## config.mk

```make
export PLATFORM = asap7
export DESIGN_NAME = change_dispenser_flat
export DESIGN_NICKNAME = d
export VERILOG_FILES = /design/src/rtl/change_if.sv /design/src/rtl/change_dispenser.sv /design/src/flat_wrapper.sv
export SDC_FILE = /design/constraint.sdc
export NUM_CORES = 1
export LEC_CHECK = 0
export CORE_ASPECT_RATIO = 1.1
export CORE_MARGIN = 0.5
export CORE_UTILIZATION = 60
export CORNER = TC
export DETAILED_ROUTE_END_ITERATION = 8
export DONT_BUFFER_PORTS = 1
export HOLD_SLACK_MARGIN = 6.0
export PLACE_DENSITY = 0.86
export SLEW_MARGIN = 15
export SYNTH_ARGS = -nofsm -noshare
export SYNTH_HDL_FRONTEND = slang
export SYNTH_SLANG_ARGS = --single-unit
```

## constraint.sdc

```tcl
# times in ps, capacitances in fF
create_clock -name clk -period 690 [get_ports clk]
set_input_delay 34.5 -clock clk [delete_from_list [all_inputs] [get_ports clk]]
set_output_delay 34.5 -clock clk [all_outputs]
set_load 2 [all_outputs]
```

## src/rtl/change_if.sv

```systemverilog
// Handshake, hopper drive and sensor bundle between the vending FSM/hoppers
// and the change dispenser.
interface change_if #(
   parameter int AMT_W = 4
) ();
   logic             req_valid;
   logic [AMT_W-1:0] req_amount;
   logic             req_ready;
   logic             hop10_en;
   logic             hop5_en;
   logic             sense10;
   logic             sense5;
   logic             busy;
   logic             done;
   logic             fault;
   logic [AMT_W-1:0] paid;

   modport master (
      output req_valid, req_amount, sense10, sense5,
      input  req_ready, hop10_en, hop5_en, busy, done, fault, paid
   );

   modport slave (
      input  req_valid, req_amount, sense10, sense5,
      output req_ready, hop10_en, hop5_en, busy, done, fault, paid
   );
endinterface

```

## src/rtl/change_dispenser.sv

```systemverilog
// Greedy coin payout controller: drives 10/5-unit hoppers one coin at a time,
// confirms each coin on the exit sensors and reports paid amount and faults.
//
// state   | meaning
// --------+------------------------------------------------------------
// IDLE    | ready for a request
// SELECT  | pick 10-unit coin if remaining>=2 else 5-unit, load timers
// DRIVE   | selected hopper motor on for PULSE_CYC cycles, sensor watched
// WAIT    | motors off, waiting for the selected coin's sensor
// DONE    | one-cycle completion pulse, no fault
// FAULT   | one-cycle completion pulse with fault (jam or timeout)
module change_dispenser #(
   parameter int AMT_W       = 4,
   parameter int PULSE_CYC   = 8,
   parameter int TIMEOUT_CYC = 1000
) (
   input  logic    clk,
   input  logic    rst,
   change_if.slave bus
);

   localparam int PUL_W = (PULSE_CYC > 1) ? $clog2(PULSE_CYC) : 1;
   localparam int TMO_W = (TIMEOUT_CYC > 1) ? $clog2(TIMEOUT_CYC) : 1;

   typedef enum logic [2:0] {
      S_IDLE,
      S_SELECT,
      S_DRIVE,
      S_WAIT,
      S_DONE,
      S_FAULT
   } state_t;

   state_t           state_q, state_d;
   logic [AMT_W-1:0] rem_q, rem_d;
   logic [AMT_W-1:0] paid_q, paid_d;
   logic             fault_q, fault_d;
   logic             coin10_q, coin10_d;
   logic [PUL_W-1:0] pulse_q, pulse_d;
   logic [TMO_W-1:0] tmo_q, tmo_d;

   logic [AMT_W-1:0] coin_val;
   logic             hit;
   logic             jam;

   assign coin_val = coin10_q ? AMT_W'(2) : AMT_W'(1);
   assign hit      = coin10_q ? (bus.sense10 & ~bus.sense5) : (bus.sense5 & ~bus.sense10);
   assign jam      = (bus.sense10 | bus.sense5) & ~hit;

   always_ff @(posedge clk) begin
      if (rst) begin
         state_q  <= S_IDLE;
         rem_q    <= '0;
         paid_q   <= '0;
         fault_q  <= 1'b0;
         coin10_q <= 1'b0;
         pulse_q  <= '0;
         tmo_q    <= '0;
      end else begin
         state_q  <= state_d;
         rem_q    <= rem_d;
         paid_q   <= paid_d;
         fault_q  <= fault_d;
         coin10_q <= coin10_d;
         pulse_q  <= pulse_d;
         tmo_q    <= tmo_d;
      end
   end

   always_comb begin
      state_d  = state_q;
      rem_d    = rem_q;
      paid_d   = paid_q;
      fault_d  = fault_q;
      coin10_d = coin10_q;
      pulse_d  = pulse_q;
      tmo_d    = tmo_q;
      case (state_q)
         S_IDLE: begin
            if (bus.req_valid) begin
               rem_d   = bus.req_amount;
               paid_d  = '0;
               fault_d = 1'b0;
               state_d = (bus.req_amount == '0) ? S_DONE : S_SELECT;
            end
         end
         S_SELECT: begin
            coin10_d = (rem_q >= AMT_W'(2));
            pulse_d  = PUL_W'(PULSE_CYC - 1);
            tmo_d    = TMO_W'(TIMEOUT_CYC - 1);
            state_d  = S_DRIVE;
         end
         S_DRIVE, S_WAIT: begin
            // A matching sensor in the final timeout cycle still counts as success.
            if (hit) begin
               rem_d   = rem_q - coin_val;
               paid_d  = paid_q + coin_val;
               state_d = (rem_q == coin_val) ? S_DONE : S_SELECT;
            end else if (jam || tmo_q == '0) begin
               fault_d = 1'b1;
               state_d = S_FAULT;
            end else begin
               tmo_d = tmo_q - 1'b1;
               if (state_q == S_DRIVE) begin
                  if (pulse_q == '0) state_d = S_WAIT;
                  else               pulse_d = pulse_q - 1'b1;
               end
            end
         end
         S_DONE, S_FAULT: state_d = S_IDLE;
         default:         state_d = S_IDLE;
      endcase
   end

   assign bus.req_ready = (state_q == S_IDLE) && !rst;
   assign bus.hop10_en  = (state_q == S_DRIVE) && coin10_q;
   assign bus.hop5_en   = (state_q == S_DRIVE) && !coin10_q;
   assign bus.busy      = (state_q != S_IDLE);
   assign bus.done      = (state_q == S_DONE) || (state_q == S_FAULT);
   assign bus.fault     = fault_q;
   assign bus.paid      = paid_q;

endmodule

```

## src/flat_wrapper.sv

```systemverilog
// flat-port wrapper written by rule: the top's interface ports become plain ports
module change_dispenser_flat 
#(
   parameter int AMT_W       = 4,
   parameter int PULSE_CYC   = 8,
   parameter int TIMEOUT_CYC = 1000
)
  (clk, rst, bus_req_valid, bus_req_amount, bus_sense10, bus_sense5, bus_req_ready, bus_hop10_en, bus_hop5_en, bus_busy, bus_done, bus_fault, bus_paid);
  change_if #(.AMT_W(AMT_W)) bus_i ();
  input  logic clk;
  input  logic rst;
  input wire logic [$bits(bus_i.req_valid)-1:0] bus_req_valid;
  input wire logic [$bits(bus_i.req_amount)-1:0] bus_req_amount;
  input wire logic [$bits(bus_i.sense10)-1:0] bus_sense10;
  input wire logic [$bits(bus_i.sense5)-1:0] bus_sense5;
  output wire logic [$bits(bus_i.req_ready)-1:0] bus_req_ready;
  output wire logic [$bits(bus_i.hop10_en)-1:0] bus_hop10_en;
  output wire logic [$bits(bus_i.hop5_en)-1:0] bus_hop5_en;
  output wire logic [$bits(bus_i.busy)-1:0] bus_busy;
  output wire logic [$bits(bus_i.done)-1:0] bus_done;
  output wire logic [$bits(bus_i.fault)-1:0] bus_fault;
  output wire logic [$bits(bus_i.paid)-1:0] bus_paid;
  assign bus_i.req_valid = bus_req_valid;
  assign bus_i.req_amount = bus_req_amount;
  assign bus_i.sense10 = bus_sense10;
  assign bus_i.sense5 = bus_sense5;
  assign bus_req_ready = bus_i.req_ready;
  assign bus_hop10_en = bus_i.hop10_en;
  assign bus_hop5_en = bus_i.hop5_en;
  assign bus_busy = bus_i.busy;
  assign bus_done = bus_i.done;
  assign bus_fault = bus_i.fault;
  assign bus_paid = bus_i.paid;
  change_dispenser #(.AMT_W(AMT_W), .PULSE_CYC(PULSE_CYC), .TIMEOUT_CYC(TIMEOUT_CYC)) u_core (.clk(clk), .rst(rst), .bus(bus_i));
endmodule
```

==> results of run 1 <==
[critical path: stages (launching register included)]
cell	delay [ps]
DFFHQNx1	80
AND5x2	56
AND4x1	62
OR2x2	38
OA22x2	25
AO32x2	28
[sequential cells by signal, indices dropped and copies added, names as in the netlist]
signal and flops:
u_core.bus.paid 4, u_core.tmo_q 10, u_core.rem_q 4, u_core.bus.fault 1, u_core.pulse_q 3, u_core.state_q 3
u_core.coin10_q 1
[cells by family after synthesis]
family	share of synthesized area [%]
xor gates and xnor gates	0.701
and+or+nand+nor	30.0
AOI/OAI and AO/OA	28.1
buffers and inverters	8.03
DFF	33.1
[power breakdown]
| part | leakage (nW) | internal [W] | total [W] | switching [W] |
|---|---|---|---|---|
| clock | 0.341 | 0.00000715 | 0.0000206 | 0.0000134 |
| sequential | 5.81 | 0.0000570 | 0.0000666 | 0.00000955 |
| combinational | 13.4 | 0.0000278 | 0.0000615 | 0.0000337 |
| total | 19.5 | 0.0000920 | 0.000149 | 0.0000566 |
[layer usage]
metal,routed length [um],up-vias
M4,39,25
M5,12,0
M2,141,934
M6,0,0
M1,-,687
M3,238,129
M7,0,-
[cell usage in the layout, fill, tap and decap left out, drive strengths merged]
cell,Yosys,final
DFFHQN,26,26
INV,26,26
OR3,17,17
AND3,14,14
AND2,12,12
AO21,11,11
NOR2,11,11
BUF,8,11
NAND2,10,10
AO32,9,9
OA211,8,8
OA21,8,8
OAI21,5,5
AOI21,5,5
AND4,3,3
OR2,2,2
OR4,2,2
OR5,2,2
AOI221,2,2
AOI211,2,2
AO221,2,2
AND5,1,1
OAI22,1,1
OA22,1,1
AO33,1,1
XNOR2,1,1
[path summary, 6_finish.rpt]
path                                                      from                              end  depth (start not counted)
worst min-delay path                             bus_req_valid  u_core.bus.paid[1]$_SDFFE_PP0P_                          3
worst min register to register  u_core.pulse_q[2]$_SDFFE_PP0P_   u_core.pulse_q[2]$_SDFFE_PP0P_                          1
worst max-delay path              u_core.tmo_q[0]$_SDFFE_PP0P_   u_core.state_q[0]$_SDFFE_PP0P_                          5
worst max register to register    u_core.tmo_q[0]$_SDFFE_PP0P_   u_core.state_q[0]$_SDFFE_PP0P_                          5
[cell type report]
type	instances	share of cell area, %
multi-input cells	130	55.2
flip-flops and latches	26	31.1
well taps	46	5.50
inverters	26	4.72
repair buffers	7	2.09
clock buffers	4	1.38
[through the flow]
step / cells / utilization, % / power, W
detailed placement: 228 / 65.0 / 0.000128
global route: 239 / 67.3 / 0.000153
CTS: 237 / 66.9 / 0.000148
global placement: 228 / 65.0 / 0.000127
finish: 239 / 67.3 / 0.000149
floorplan: 190 / - / 0.000126
==> flow_metrics.tcl, run 1 <==
set metrics [dict create \
    wl_per_cell_um 1.80 \
    areaGrowthSynthToFinish_pct 6.56 \
    clock_sinks 26 \
    cts.htree.levels 1 \
    grt_pass1_vias 1657 \
    start_util_pct 63.2 \
    grt-busiest-layer "M3" \
    core-area_um2 36.2 \
    fin_nets 203 \
    synth_seq_cells 26 \
    die_height_um 7.48 \
    num_rows 23 \
    async_flop_share_pct 0 \
    grt_max_degree 25 \
    grt_util_all_layers_pct 10.7 \
    clk_pin_slew_ps 44 \
    die_x_um 6.89 \
    synth_ff_type "DFFHQNx1" \
    start_kind "register" \
    yosysTopAreaCell "DFFHQNx1" \
    hold-worst-slack_ps 8.81 \
    min_period_ps 303 \
    drt_iter0_drc 72 \
    final_max_slew_viol_count 0 \
    drive_gt1_share_pct 24.9 \
    ys_seq_area_share_pct 33.1 \
    syn_inst 190 \
    drc 0 \
    r2r_setup_slack_ps 387 \
    hold_viol 0 \
    place_ws_ps 394 \
    cts_setup_buffers 0 \
    routed_via_density 7.43 \
    syn_nets 199 \
    status "complete, no violations" \
    fin_ws_ps 387 \
    postLayoutCellArea_um2 24.4 \
    dr.pass1.iters 4 \
    synth_most_common_cell "DFFHQNx1" \
    grtUsagem4_pct 1.92 \
    post_dp_cell_area_um2 23.5 \
    critPathKind "register to register" \
    worst_slew_pin_slew_ps 153 \
    p_leak_nw 19.5 \
    ctsLongestPathBuffers 2 \
    maxCapViolCount 0 \
    synth_commonest_cells "DFFHQNx1 (26), INVx1 (25), OR3x1 (17)" \
    cts_resized 0 \
    p_per_area_nw_per_um2 6100 \
    diodes 0 \
    finalClockSkew_ps 4.31 \
    num-fill-cells 173 \
    multiInputGateArea_um2 13.5 \
    holdBufCountCts 5 \
    syn_area_per_cell_um2 0.120 \
    cts-root-buf "BUFx2" \
    rsz0062_at_grt "false" \
    cp.required_ps 729 \
    setup_violations 0 \
    hold_path.class "primary input to register" \
    tns_ps 0 \
    max_freq_mhz 3300 \
    vias 1775 \
    ant_nets 0 \
    fin_crit_sh_pct 44.0 \
    syn-cell-area_um2 22.9 \
    synthTopCellsByArea "DFFHQNx1 (33%), OR3x1 (6.5%), AND3x1 (5.4%), INVx1 (4.8%), AND2x2 (4.6%)" \
    ios 19 \
    grt_pass1_wl_um 717 \
    numPortBuffers 0 \
    grt_overflow 0 \
    seq_area_um2 7.58 \
    grtUsagem3_pct 24.4 \
    cts_made_buffers 3 \
    globalplace.congestion 0.519 \
    wl_um 431 \
    relSlewSlack_pct 52.2 \
    cts_tree "built" \
    yosys_warnings 1 \
    ir_worst_vdd_uv 3650 \
    grtUsagem2_pct 21.5 \
    cp-end-kind "register" \
    path_max_fanout 7 \
    die-area_um2 51.5 \
    synthDistinctLibCells 31 \
    cp_data_arrival_time_ps 342 \
    insertion_delay_ps 51 \
    hpwl_um 318 \
    synth_top_area_share_pct 33.1 \
]
Note: power is estimated with default switching activity, not from simulation.
==> run 2: changes to the inputs <==
==> constraint.sdc (replaced) <==
# times in ps, capacitances in fF
create_clock -name clk -period 300 [get_ports clk]
set_input_delay 15 -clock clk [delete_from_list [all_inputs] [get_ports clk]]
set_output_delay 15 -clock clk [all_outputs]
set_load 2 [all_outputs]
==> run 2 against run 1 <==
Net effect: clock power up 130%; critical path depth up 1; largest power group is now combinational cells; wire length up 10%; core utilization up 3.5 points; via count up 3.7%; fmax up 8.1%; count of clock-buffer cells in the layout unchanged; die area unchanged; combinational power rose to 2.6 times the previous value; first-iteration DRC count down 31%; flip-flop and latch count unchanged; largest cell class unchanged; sequential share of layout area down 1.5 points.
==> flow_metrics.tcl, run 2 (synthesis results as in run 1) <==
set metrics [dict create \
    path_max_fanout 10 \
    drive_gt1_share_pct 30.6 \
    final_max_slew_viol_count 0 \
    switching_share_pct 38.0 \
    hold_path.class "primary input to register" \
    grt_pass1_wl_um 792 \
    drt_iter0_drc 50 \
    largest_register_ffs 10 \
    fin_crit_sh_pct 93.6 \
    critPathBufInv 2 \
    die-area_um2 51.5 \
    final_common_cell "DFFHQNx1" \
    crit_chain "INVx2 > OR3x1 > AO21x1 > AO221x1 > AOI221x1 > BUFx2" \
    most-common-layout-cells "DFFHQNx1 (26), INVx1 (25), BUFx2 (20), OR3x1 (17), AND3x1 (14)" \
    globalplace.congestion 0.506 \
    drc 0 \
    rsz0062_at_grt "false" \
    cts_setup_buffers 0 \
    grt_max_degree 25 \
    critPathKind "register to register" \
    max_stage_delay_ps 79 \
    insertion_delay_ps 53 \
    cts-root-buf "BUFx2" \
    power.internal_w 0.000222 \
    ctsLongestPathBuffers 2 \
    numPortBuffers 0 \
    maxCapViolCount 0 \
    num_rows 23 \
    grt_util_all_layers_pct 11.9 \
    clk_pin_slew_ps 46 \
    cp_top_family "compound AO/OA/AOI/OAI gates" \
    core-area_um2 36.2 \
    die_x_um 6.89 \
    areaGrowthSynthToFinish_pct 12.0 \
    grt_pass1_vias 1795 \
    clockPowerShare_pct 13.5 \
    cp_data_arrival_time_ps 327 \
    fin_nets 219 \
    max_freq_mhz 3560 \
    diodes 0 \
    finalClockSkew_ps 5.13 \
    min_period_ps 281 \
    grt_overflow 0 \
    regMostFlops "u_core.tmo_q" \
    hold_viol 0 \
    die_height_um 7.48 \
    p_per_area_nw_per_um2 14000 \
    worst_slew_pin_slew_ps 152 \
    relSlewSlack_pct 52.6 \
    cpMaxStageDelayCell "DFFHQNx1" \
    cp-end-kind "register" \
    routed_via_density 7.22 \
    p_leak_nw 21.3 \
    hpwl_um 333 \
    start_kind "register" \
    ios 19 \
    setup_violations 0 \
    cts_tree "built" \
    cp.required_ps 346 \
    combPwrFrac_pct 44.7 \
    ant_nets 0 \
    start_util_pct 63.2 \
    cts_made_buffers 3 \
    fin_util_pct 70.8 \
    wl_um 474 \
    wl_per_cell_um 1.86 \
    dr.pass1.iters 3 \
    tns_ps 0 \
    cts.htree.levels 1 \
    vias 1840 \
    status "complete, no violations" \
    p_sw_w 0.000136 \
    seq_power_share_pct 41.8 \
    clock_sinks 26 \
    ir_worst_vdd_uv 9140 \
]
run 2: per-stage QoR:
step	worst slack (ps)	hold WS, ps	instance area (um^2)	cells	total power, W
after detailed placement	29.1	11.8	24.1	234	0.000304
after floorplan	28.0	33.4	22.9	190	0.000289
after global routing	10.1	7.44	25.6	255	0.000368
after global placement	35.5	11.1	24.1	234	0.000302
final	19.2	7.27	25.6	255	0.000358
after CTS	25.4	6.56	25.6	255	0.000355
run 2: final timing paths:
kind / depth (start not counted) / end / from / slack (ps)
min: 4 / u_core.bus.fault$_SDFFE_PP0P_ / bus_req_valid / 7
max: 6 / u_core.rem_q[3]$_SDFFE_PP0P_ / u_core.coin10_q$_SDFFE_PP0P_ / 19
max reg2reg: 6 / u_core.rem_q[3]$_SDFFE_PP0P_ / u_core.coin10_q$_SDFFE_PP0P_ / 19
min reg2reg: 1 / u_core.pulse_q[2]$_SDFFE_PP0P_ / u_core.pulse_q[2]$_SDFFE_PP0P_ / 61
run 2: power by group through the flow:
| stage | sequential (W) | clock, W | combinational [W] |
|---|---|---|---|
| floorplan | 0.000153 | 0 | 0.000136 |
| global placement | 0.000154 | 0 | 0.000148 |
| detailed placement | 0.000154 | 0 | 0.000150 |
| CTS | 0.000149 | 0.0000482 | 0.000158 |
| global route | 0.000151 | 0.0000508 | 0.000166 |
| finish | 0.000149 | 0.0000483 | 0.000160 |
run 2: area by class of cell:
class | instances | area (um^2)
Clock buffer | 4 | 0.335
Tap cell | 46 | 1.34
Multi-Input combinational cell | 130 | 13.5
Timing Repair Buffer | 23 | 1.76
Sequential cell | 26 | 7.58
Inverter | 26 | 1.15
Fill cell | 178 | 10.6
run 2: worst reg2reg max path: cells and delay by family, from the launching register on:
family	cells	stage delay, ps
buf+inv	2	46
simple gates	1	40
flops	1	79
compound gates	3	110
run 2: timing repair:
item | CTS | global route
hold buffers | 17 | 0
gates resized for setup | 0 | 0
hold endpoints to repair | 14 | 0
run 2: per-layer routing:
layer | track usage, % | wire, um
M2 | 23.0 | 155
M4 | 2.16 | 41
M7 | 0 | 0
M5 | 3.41 | 10
M3 | 28.2 | 267
M6 | 0 | 0
==> run 3: changes to the inputs <==
--- a/config.mk
+++ b/config.mk
@@ -5,6 +5,7 @@
 export SDC_FILE = /design/constraint.sdc
 export NUM_CORES = 1
 export LEC_CHECK = 0
+export CAP_MARGIN = 30
 export CORE_ASPECT_RATIO = 1.1
 export CORE_MARGIN = 0.5
 export CORE_UTILIZATION = 60
@@ -13,6 +14,7 @@
 export DONT_BUFFER_PORTS = 1
 export HOLD_SLACK_MARGIN = 6.0
 export PLACE_DENSITY = 0.86
+export REMOVE_ABC_BUFFERS = 1
 export SLEW_MARGIN = 15
 export SYNTH_ARGS = -nofsm -noshare
 export SYNTH_HDL_FRONTEND = slang
==> run 3 against run 2 <==
Net effect: clock skew up 2.2 ps; global-route usage down 0.080 points; combinational power hardly changed; critical path type unchanged; largest cell class unchanged.
==> flow_metrics.tcl, run 3 (synthesis results as in run 1) <==
set metrics [dict create \
    status "complete, no violations" \
    p_leak_nw 21.3 \
    clk_pin_slew_ps 50 \
    cts-root-buf "BUFx2" \
    regMostFlops "u_core.tmo_q" \
    maxCapViolCount 0 \
    die_x_um 6.89 \
    drc 0 \
    core-area_um2 36.2 \
    final_common_cell "DFFHQNx1" \
    cts_setup_buffers 0 \
    max_freq_mhz 3560 \
    critPathKind "register to register" \
    die-area_um2 51.5 \
    r2r_start "u_core.coin10_q$_SDFFE_PP0P_" \
    dr.pass1.iters 3 \
    ios 19 \
    relSlewSlack_pct 52.5 \
    rsz0062_at_grt "false" \
    finalClockSkew_ps 7.32 \
    path_max_fanout 10 \
    hold_viol 0 \
    clock_sinks 26 \
    cts_made_buffers 3 \
    start_kind "register" \
    cts.htree.levels 1 \
    numPortBuffers 0 \
    fin_crit_sh_pct 93.6 \
    wl_m4_um 52 \
    globalplace.congestion 0.506 \
    wl_per_cell_um 1.89 \
    die_height_um 7.48 \
    num_rows 23 \
    diodes 0 \
    areaGrowthSynthToFinish_pct 12.2 \
    grt_pass1_vias 1807 \
    cp.required_ps 345 \
    worst_slew_pin_slew_ps 152 \
    ctsLongestPathBuffers 2 \
    grt_util_all_layers_pct 11.8 \
    p_per_area_nw_per_um2 13900 \
    insertion_delay_ps 54 \
    hp-start "bus_sense10" \
    final_max_slew_viol_count 0 \
    hold-worst-slack_ps 8.82 \
    fin_nets 220 \
    setup_violations 0 \
    wl_m3_um 266 \
    cts_tree "built" \
    grt_overflow 0 \
    hpwl_um 323 \
    grt_pass1_wl_um 789 \
    vias 1874 \
    start_util_pct 63.2 \
    drt_iter0_drc 19 \
    ir_worst_vdd_uv 9730 \
    hold_path.class "primary input to register" \
    grt_max_degree 25 \
    tns_ps 0 \
    multiInputGateArea_um2 13.5 \
    wl_um 484 \
    routed_via_density 7.32 \
    ant_nets 0 \
    cp_data_arrival_time_ps 326 \
    min_period_ps 281 \
    largest_register_ffs 10 \
    wirelength_m2_um 156 \
    cp-end-kind "register" \
    seq_area_um2 7.58 \
    critPathLaunch "u_core.coin10_q$_SDFFE_PP0P_" \
    drive_gt1_share_pct 31.0 \
    num-fill-cells 164 \
    most-common-layout-cells "DFFHQNx1 (26), INVx1 (25), BUFx2 (21), OR3x1 (17), AND3x1 (14)" \
]
[run 3: through the flow]
stage / total power (W) / util [%] / worst slack, ps / area [um^2] / instances
after floorplan: 0.000280 / - / 15.7 / 22.2 / 182
after global placement: 0.000301 / 66.4 / 34.4 / 24.1 / 234
after detailed placement: 0.000304 / 66.4 / 29.9 / 24.1 / 234
after CTS: 0.000352 / 70.7 / 28.0 / 25.6 / 255
after global routing: 0.000365 / 70.9 / 15.8 / 25.7 / 256
final: 0.000356 / 70.9 / 19.2 / 25.7 / 256
[run 3: report_power, final]
group / switching (W) / leakage, nW / internal, W
Clock: 0.0000328 / 0.281 / 0.0000119
Combinational: 0.0000874 / 15.2 / 0.0000745
Sequential: 0.0000180 / 5.81 / 0.000131
Total: 0.000138 / 21.3 / 0.000218
[run 3: layout make-up]
class / count / share of cell area, %
Timing Repair Buffer: 24 / 7.16
Inverter: 26 / 4.49
Multi-Input combinational cell: 130 / 52.4
Clock inverter: 1 / 0.284
Clock buffer: 3 / 0.852
Sequential cell: 26 / 29.5
Tap cell: 46 / 5.23
[run 3: routing by layer]
metal	GRT usage [%]	up-vias	part of all wire [%]
M1	-	721	-
M2	23.2	980	32
M3	28.1	157	55
M4	2.64	16	11
M5	2.25	0	1.7
M6	0	0	0
M7	0	-	0
[run 3: path summary, 6_finish.rpt]
path                                                       end  slack (ps)  depth (start not counted)
worst max-delay path              u_core.rem_q[3]$_SDFFE_PP0P_          19                          6
worst min-delay path             u_core.bus.fault$_SDFFE_PP0P_           9                          4
worst max register to register    u_core.rem_q[3]$_SDFFE_PP0P_          19                          6
worst min register to register  u_core.pulse_q[2]$_SDFFE_PP0P_          63                          1
[run 3: timing repair]
| item | in CTS | in global routing |
|---|---|---|
| hold endpoints to repair | 14 | 1 |
| setup endpoints to repair | 0 | 0 |
| hold buffers | 17 | 1 |
| gates resized for setup | 0 | 0 |
[run 3: worst max-delay path: stages (launching register included)]
cell	delay [ps]
DFFHQNx1	71
INVx2	22
OR3x1	39
AO21x1	51
AO221x1	46
AOI221x1	21
BUFx2	24
